**config.mk**
```make
export PLATFORM = ihp-sg13g2
export DESIGN_NAME = adder_arbiter
export DESIGN_NICKNAME = d
export VERILOG_FILES = /design/src/rtl/adder_arbiter.sv
export SDC_FILE = /design/constraint.sdc
export NUM_CORES = 1
export LEC_CHECK = 0
export BUFFER_PORTS_ARGS = -buffer_cell sg13g2_buf_2
export CAP_MARGIN = 5
export CELL_PAD_IN_SITES_DETAIL_PLACEMENT = 1
export CELL_PAD_IN_SITES_GLOBAL_PLACEMENT = 1
export CORE_MARGIN = 30
export CORE_UTILIZATION = 41
export DETAILED_ROUTE_END_ITERATION = 8
export PLACE_DENSITY_LB_ADDON = 0.2
export SYNTH_ARGS = -nofsm -noshare
export SYNTH_HDL_FRONTEND = slang
export SYNTH_SLANG_ARGS = --single-unit
```
**constraint.sdc**
```tcl
create_clock -name clk -period 2.8 [get_ports clk]
set_clock_uncertainty 0.2 [all_clocks]
set_input_delay 0.42 -clock clk [delete_from_list [all_inputs] [get_ports clk]]
set_output_delay 0.42 -clock clk [all_outputs]
set_load 0.01 [all_outputs]
```
**src/rtl/adder_arbiter.sv**
```systemverilog
// adder_arbiter: round-robin arbiter/sequencer that shares one combinational
// adder among R requesters. Operands are captured from the granted requester,
// added in the EXEC cycle, and returned with carry-out and owner ID in RESP.
//
// Handshakes: a transfer happens on any rising clk edge where valid and ready
// are both high. req_ready is a single-cycle, one-hot capture pulse asserted
// only in IDLE; the requester must hold req_valid and operands stable until it
// sees it. rsp_valid stays high in RESP, and the response is held stable until
// rsp_ready is sampled high.

// Shared combinational adder: sum modulo 2^N, no carry port.
module adder #(
    parameter int N = 32
) (
    input  logic [N-1:0] i_a,
    input  logic [N-1:0] i_b,
    output logic [N-1:0] o_c
);
    assign o_c = i_a + i_b;
endmodule

module adder_arbiter #(
    parameter int N = 32,
    parameter int R = 4,
    localparam int IDW = $clog2(R)
) (
    input  logic             clk,
    input  logic             rst_n,
    input  logic [R-1:0]     req_valid,
    output logic [R-1:0]     req_ready,
    input  logic [R*N-1:0]   req_a,
    input  logic [R*N-1:0]   req_b,
    output logic             rsp_valid,
    input  logic             rsp_ready,
    output logic [IDW-1:0]   rsp_id,
    output logic [N-1:0]     rsp_sum,
    output logic             rsp_cout,
    output logic             busy
);

    typedef enum logic [1:0] {
        ST_IDLE = 2'd0,
        ST_EXEC = 2'd1,
        ST_RESP = 2'd2
    } state_t;

    state_t           r_state;
    state_t           w_next_state;

    logic [N-1:0]     r_a;
    logic [N-1:0]     r_b;
    logic [IDW-1:0]   r_id;
    logic [IDW-1:0]   r_last_grant;
    logic [N-1:0]     r_sum;
    logic             r_cout;
    logic [IDW-1:0]   r_rsp_id;

    logic [N-1:0]     w_sum;
    logic [IDW-1:0]   w_grant;
    logic [IDW-1:0]   w_idx;
    logic             w_any;
    logic             w_capture;
    logic [R-1:0]     w_ready;

    assign w_any     = |req_valid;
    assign w_capture = (r_state == ST_IDLE) && w_any;

    // The one shared adder only ever sees the registered operands.
    adder #(.N(N)) u_adder (
        .i_a (r_a),
        .i_b (r_b),
        .o_c (w_sum)
    );

    // Round-robin pick: scan from last_grant+R down to last_grant+1 so the
    // closest valid requester after last_grant is the last one written.
    always_comb begin
        w_grant = '0;
        w_idx   = '0;
        for (int k = R; k >= 1; k--) begin
            w_idx = IDW'((int'(r_last_grant) + k) % R);
            if (req_valid[w_idx]) begin
                w_grant = w_idx;
            end
        end
    end

    // One-hot capture pulse; forced low while reset is asserted so the
    // output matches its reset value even though IDLE decodes combinationally.
    always_comb begin
        w_ready = '0;
        if (rst_n && w_capture) begin
            w_ready[w_grant] = 1'b1;
        end
    end

    // Next-state decode.
    always_comb begin
        w_next_state = r_state;
        case (r_state)
            ST_IDLE: if (w_any) w_next_state = ST_EXEC;
            ST_EXEC: w_next_state = ST_RESP;
            ST_RESP: if (rsp_ready) w_next_state = ST_IDLE;
            default: w_next_state = ST_IDLE;
        endcase
    end

    // State register.
    always_ff @(posedge clk or negedge rst_n) begin
        if (!rst_n) begin
            r_state <= ST_IDLE;
        end else begin
            r_state <= w_next_state;
        end
    end

    // Operand capture in IDLE; result registration in EXEC.
    always_ff @(posedge clk or negedge rst_n) begin
        if (!rst_n) begin
            r_a          <= '0;
            r_b          <= '0;
            r_id         <= '0;
            r_last_grant <= IDW'(R - 1);
            r_sum        <= '0;
            r_cout       <= 1'b0;
            r_rsp_id     <= '0;
        end else begin
            if (w_capture) begin
                r_a          <= req_a[w_grant*N +: N];
                r_b          <= req_b[w_grant*N +: N];
                r_id         <= w_grant;
                r_last_grant <= w_grant;
            end
            if (r_state == ST_EXEC) begin
                r_sum    <= w_sum;
                // Carry-out recovered from operand MSBs and the sum MSB.
                r_cout   <= (r_a[N-1] & r_b[N-1]) |
                            ((r_a[N-1] ^ r_b[N-1]) & ~w_sum[N-1]);
                r_rsp_id <= r_id;
            end
        end
    end

    assign req_ready = w_ready;
    assign rsp_valid = (r_state == ST_RESP);
    assign rsp_sum   = r_sum;
    assign rsp_cout  = r_cout;
    assign rsp_id    = r_rsp_id;
    assign busy      = (r_state != ST_IDLE);

endmodule

```
==> metrics.md, run 1 <==
| Metric | Value |
|---|---|
| DRT Metal2 WL | `roughly 21000 um` |
| Area leader, netlist | `dfrbpq_1` |
| FMAX | `about 420 MHz` |
| Comb pwr share | `48.7%` |
| Area Growth Syn to Fin | `27.0%` |
| Width of the die | `between 200 and 250 um` |
| Worst-path fanout max | `6` |
| Syn Std Cell Area | `roughly 13000 um2` |
| I/O Buffers | `between 300 and 400` |
| Final net count | `1282` |
| Tap cells | `0` |
| Clk root buf | `buf_8` |
| Seq cells post-synth | `roughly 110` |
| Tightest Hold Check Type | `reg2reg` |
| CP dominant cell by count | `or4_1` |
| Ranking of synthesized cells by area | `dfrbpq_1 39%, mux4_1 19%, mux2_1 7.6%` |
| Type of destination of the critical path | `flop` |
| Final setup viols | `0` |
| Failing checks | `max-fanout violations` |
| Req. time, crit path | `2.78 ns` |
| Worst Path Class, Setup | `reg2reg` |
| CP Launch Type | `flop` |
| Setup WS pre-CTS | `0.403 ns` |
| Pin count of the biggest net entering global routing | `17` |
| Syn Area/Cell | `around 19 um2` |
| Synth cell types | `35` |
| TritonCTS clock tree | `built` |
| Main synth FF type | `dfrbpq_1` |
| Arr. time, crit path | `2.38 ns` |
| Slew headroom | `between 80% and 90%` |
| Initial antenna violation count | `0` |
| # DRC | `0` |
| Hold_buf cts | `0` |
| RSZ-0062 raised after global routing | `no` |
| DR pass1 iterations | `4` |
| Max-Cap Viols | `0` |
| Rows | `47` |
| P_int | `6500 uW` |
| # IOs | `a little over 300` |
| Grt ovf | `0` |
| Wire length per cell | `about 37 um` |
| Routability cong. | `between 0.6 and 0.7` |
| Fraction of layout cells with a size suffix above 1 | `about 33%` |
| Synth Warn # | `1` |
| Vias per inst | `6.07` |
| Status | `finished with violations` |
| Least-Margin Pin Slew | `approximately 0.50 ns` |
| Power Density | `slightly below 600 nW/um2` |
| Slew Limit Fails | `0` |
| Max VDD drop | `5250 uV` |
| Wire length on Metal4 | `497 um` |
| P_leak | `between 0.9 and 1 uW` |
| Sequence of cells on the critical path | `xor2_1, nand4_1, or4_1, a21o_1, and3_2, a221oi_1, nor3_2, o21ai_1, a21oi_1, or4_1, nand3_1` |
| Metal3 wire length | `between 15000 and 20000 um` |
| Routed Antenna Nets | `0` |
| Final WL | `38100 um` |
| Iter 0 DRT Violations | `223` |
| Clock group share of total power | `between 10% and 20%` |
| Switching Share | `approximately 33%` |
| Clock-pin transition on the worst setup and hold timing paths | `approximately 0.030 ns` |
| Initial Utilization | `41.3%` |
| Vias in the first global route | `approximately 7000` |
| Syn Inst Count | `around 700` |
| Post-DP HPWL | `~33000 um` |
| Die ar. | `approximately 57000 um2` |
| TritonCTS Sinks | `around 110` |
| Sw Pwr | `~3100 uW` |
| Diodes inserted | `0` |
| CTS Buf Count | `17` |
| Vias | `6213` |
| Smallest setup slack after layout | `approximately 0.40 ns` |
| # fillers | `about 2100` |
| Net Count, Synth | `949` |
| Seq pwr share | `a little under two fifths` |
| Max H-tree Level | `4` |
| Max-fanout violation count | `1` |
| GRT Resource Usage Total | `roughly 8.7%` |
| Tcrit/Tclk final | `between 80 and 90%` |
| Worst path slowest cell | `a221oi_1` |
| Clk Latency, worst-skew pair | `roughly 0.30 ns` |
| Setup Total Neg Slack | `0 ns` |
| Final worst path period need | `between 2 and 2.5 ns` |
| Core area | `~32000 um2` |
| Setup Fix Bufs, Post-CTS | `0` |
| PostCTS Resize Cnt | `0` |
| Post-synth top area share | `between 30% and 40%` |
| CTS Buffer Depth | `2` |
| Post-synthesis sequential area ratio | `between 30% and 40%` |
| Endpoints failing hold | `0` |
| Die Height | `around 240 um` |
| Slowest Stage Delay on Critical Path | `0.33 ns` |
| First-pass GRT wire length | `~54000 um` |
## worst paths after layout
path | end | startpoint | cells after the start | slack [ns]
worst max-delay path | rsp_sum[22] | r_a[14] | 11 | 0.40
worst max register to register | rsp_sum[22] | r_a[14] | 11 | 0.40
min in group asynchronous | rsp_id[0] | rst_n | 1 | 0.17
max in group asynchronous | rsp_cout | rst_n | 5 | 1.28
worst min-delay path | rsp_sum[24] | rsp_sum[24] | 2 | 0.08
worst min register to register | rsp_sum[24] | rsp_sum[24] | 2 | 0.08
## Yosys cell counts, types with 2 or more instances
library cell / count
a21o_1: 9
a21oi_1: 29
a221oi_1: 9
a22oi_1: 7
and2_1: 13
and3_1: 2
and4_1: 3
buf_1: 42
buf_4: 6
buf_8: 8
dfrbpq_1: 105
inv_1: 24
mux2_1: 55
mux4_1: 64
nand2_1: 70
nand2b_1: 5
nand3_1: 18
nand4_1: 5
nor2_1: 36
nor2b_1: 4
nor3_1: 14
nor4_1: 2
o21ai_1: 73
or2_1: 10
or2_2: 3
or4_1: 3
xnor2_1: 33
xor2_1: 27
## cells in the final DEF (no fill, tap or decap)
master and n:
buf_2 308, dfrbpq_1 105, o21ai_1 73, nand2_1 70
mux4_1 64, buf_1 56, mux2_1 55, nor2_1 36
xnor2_1 33, inv_1 31, a21oi_1 29, xor2_1 27
nand3_1 18, buf_16 16, nor3_1 14, and2_1 13
or2_1 10, a221oi_1 9, a21o_1 9, a22oi_1 7
nand2b_1 5, nand4_1 5, buf_8 5, nor2b_1 4
and4_1 3, or4_1 3, or2_2 3, buf_4 3
and3_1 2, nor4_1 2, or3_1 1, and3_2 1
nor2_2 1, nand3b_1 1, nor3_2 1, mux2_2 1
## cell type report
| cell class | count | area, um2 | share of cell area [%] |
|---|---|---|---|
| Clock buffer | 17 | 749 | 4.51 |
| Clock inverter | 7 | 38.1 | 0.229 |
| Inverter | 24 | 131 | 0.786 |
| Multi-Input combinational cell | 500 | 7210 | 43.4 |
| Sequential cell | 105 | 5140 | 31.0 |
| Timing Repair Buffer | 371 | 3340 | 20.1 |
## flip-flops by register name, indices dropped and copies added (netlist names)
signal and cells:
r_id 2, rsp_id 2, r_last_grant 2, rsp_sum 32
r_a 32, rsp_cout 1, r_b 32, r_state 2
## critical path, delay by kind of cell (launching register included)
family           cells  cell delay, ns
AO/OA/AOI/OAI        4            0.77
XOR/XNOR             1            0.17
flip-flops           1            0.22
AND/OR/NAND/NOR      6            0.90
## kinds of logic after synthesis
| kind of cell | count (synthesis) | share of synthesized area, % |
|---|---|---|
| buf+inv | 81 | 5.51 |
| simple gates | 193 | 12.5 |
| mux | 120 | 26.4 |
| compound gates | 127 | 9.53 |
| xor+xnor | 60 | 6.66 |
| flops | 105 | 39.3 |
## metrics by stage
step	cells	total power (uW)	hold slack (ns)	util [%]	cell area [um2]
after floorplan	686	7250	0.0811	-	13100
after global placement	1000	8310	0.0713	50.0	15800
after detailed placement	1000	8400	0.0752	50.0	15800
after CTS	1024	9750	0.0837	52.5	16600
after global routing	1024	10300	0.0756	52.5	16600
final	1024	9650	0.0817	52.5	16600
## per-layer routing
layer / GRT usage (%) / share of wire [%]
Metal3: 13.7 / 44
Metal2: 21.7 / 55
Metal5: 0 / 0
Metal4: 0 / 1.3
## power by group through the flow
| stage | Sequential [uW] | Combinational [uW] | Clock [uW] |
|---|---|---|---|
| final | 3640 | 4700 | 1300 |
| after global placement | 3640 | 4670 | 0 |
| after detailed placement | 3660 | 4740 | 0 |
| after global routing | 3720 | 5170 | 1380 |
| after floorplan | 3490 | 3760 | 0 |
| after CTS | 3650 | 4770 | 1330 |
No activity file was read; power rests on OpenSTA's default activity.
==> run 2: changes to the inputs <==
CORE_UTILIZATION = 37   (was 41)
clock period = 2.1 ns   (was 2.8 ns; I/O delays follow)
==> metrics.md, run 2 (synthesis gave the netlist of run 1 again) <==
| Metric | Value |
|---|---|
| CTS Buf Count | `17 (unchanged)` |
| Clock-pin transition on the worst setup and hold timing paths | `0.03 ns (about the same)` |
| Fraction of layout cells with a size suffix above 1 | `34.2% (+1.1 points)` |
| Post-DP HPWL | `33100 um (+0.30%)` |
| # DRC | `0 (unchanged)` |
| Tap cells | `0 (unchanged)` |
| First-pass GRT wire length | `55400 um (+1.8%)` |
| Final net count | `1352 (+5.5%)` |
| Rows | `49 (+4.3%)` |
| Diodes inserted | `0 (unchanged)` |
| Worst Path Class, Setup | `reg2reg` |
| TritonCTS Sinks | `105 (unchanged)` |
| Final setup viols | `4 (+4)` |
| RSZ-0062 raised after global routing | `yes` |
| Leading cell type in the layout, fill and taps excluded | `buf_2` |
| Iter 0 DRT Violations | `260 (+17%)` |
| Slew Limit Fails | `0 (unchanged)` |
| FMAX | `473 MHz (+13%)` |
| Slew headroom | `84.3% (+4.1 points)` |
| Routability cong. | `0.597 (-2.8%)` |
| Core area | `34800 um2 (+9.9%)` |
| Arr. time, crit path | `2.10 ns (-0.28 ns)` |
| CTS Buffer Depth | `2 (unchanged)` |
| Clk root buf | `buf_8` |
| I/O Buffers | `303 (unchanged)` |
| Max-Cap Viols | `0 (unchanged)` |
| Vias | `6303 (+1.4%)` |
| GRT Resource Usage Total | `8.13% (-0.52 points)` |
| # fillers | `2353 (+13%)` |
| Failing checks | `max-fanout violations, negative setup slack` |
| Wire length per cell | `35.4 um (-4.9%)` |
| TritonCTS clock tree | `built` |
| Grt ovf | `0 (unchanged)` |
| Req. time, crit path | `2.08 ns (-0.70 ns)` |
| Least-Margin Pin Slew | `0.393 ns (-0.103 ns)` |
| Post-layout util | `49.6% (-2.9 points)` |
| Status | `finished with violations` |
| Reg area | `5160 um2 (+0.35%)` |
| Max H-tree Level | `4 (unchanged)` |
| Clk Latency, worst-skew pair | `0.30 ns (about the same)` |
| Initial Utilization | `37.6% (-3.7 points)` |
| Vias per inst | `5.76 (-5.0%)` |
| CP Launch Type | `flop` |
| Pin count of the biggest net entering global routing | `17 (unchanged)` |
| Tightest Hold Check Type | `in2async` |
| Hold_ws | `0.0628 ns (-0.0188 ns)` |
| Routed Antenna Nets | `0 (unchanged)` |
| Die Height | `248 um (+3.9%)` |
| Initial antenna violation count | `0 (unchanged)` |
| Area Growth Syn to Fin | `31.8%` |
| Final WL | `38700 um (+1.6%)` |
| Smallest setup slack after layout | `-0.0159 ns (-0.419 ns)` |
| Endpoints failing hold | `0 (unchanged)` |
| Tcrit/Tclk final | `101% (+15 points)` |
| Width of the die | `248 um (+3.9%)` |
| R2R setup slack | `-0.02 ns (-0.42 ns)` |
| # IOs | `304 (unchanged)` |
| Vias in the first global route | `7188 (+4.8%)` |
| Area of the multi-input gates | `7270 um2 (+0.83%)` |
| Type of destination of the critical path | `flop` |
| Most frequent cells in the layout | `322 x buf_2, 111 x buf_1, 95 x dfrbpq_1, 73 x o21ai_1, 69 x nand2_1` |
| Die ar. | `61500 um2 (+8.0%)` |
| DR pass1 iterations | `4 (unchanged)` |
| Max-fanout violation count | `1 (unchanged)` |
| Final worst path period need | `2.12 ns (-0.281 ns)` |
| Worst-path fanout max | `5 (-1)` |
run 2: critical path, cell delays in order (launching register included):
cell	delay (ns)
dfrbpq_1	0.21
xor2_1	0.17
nand4_1	0.16
or4_1	0.22
a21o_1	0.12
and3_2	0.11
a221oi_1	0.13
buf_2	0.16
o21ai_1	0.08
o21ai_1	0.06
buf_2	0.11
nor2_2	0.04
or4_1	0.19
nand3_1	0.04
run 2: final timing paths:
kind,from,endpoint,depth (start not counted)
setup / recovery,r_a[9],rsp_sum[22],13
hold / removal,rst_n,r_b[10],1
setup reg to reg,r_a[9],rsp_sum[22],13
hold reg to reg,rsp_sum[26],rsp_sum[26],2
max in group asynchronous,rst_n,rsp_sum[12],4
min in group clk,rsp_sum[26],rsp_sum[26],2
run 2: layout make-up:
| class | count | share of cell area, % |
|---|---|---|
| sequential | 105 | 30.0 |
| inverter | 24 | 0.758 |
| clock inverter | 7 | 0.221 |
| multi-input combinational | 500 | 42.2 |
| clock buffer | 17 | 4.35 |
| timing repair buffer | 441 | 22.5 |
run 2: routing by layer:
layer / vias to the layer above / wire (um) / GRT usage, %
Metal5: - / 0 / 0
Metal4: 0 / 258 / 0.0984
Metal3: 38 / 16600 / 12.9
Metal2: 2824 / 21800 / 20.3
Metal1: 3441 / - / -
run 2: what timing repair did:
action	in CTS	in global routing
setup buffers	7	12
endpoints found under the setup margin	6	19
gates cloned	0	0
gates resized for setup	3	22
pin swaps	16	25
endpoints found under the hold margin	1	0
hold buffers	1	0
run 2: stage by stage:
| stage | cell area [um2] | setup slack, ns | cells | setup TNS [ns] |
|---|---|---|---|---|
| detailed placement | 16200 | -0.0710 | 1050 | -0.135 |
| floorplan | 13100 | 0.131 | 686 | 0 |
| global route | 17200 | -0.170 | 1094 | -1.63 |
| finish | 17200 | -0.0159 | 1094 | -0.0430 |
| CTS | 17100 | 0.00162 | 1082 | 0 |
| global placement | 16200 | -0.00655 | 1050 | -0.00655 |
Power of run 2 is not shown: default switching activity piles up to over one toggle a cycle in this logic, so the estimate is an artifact.
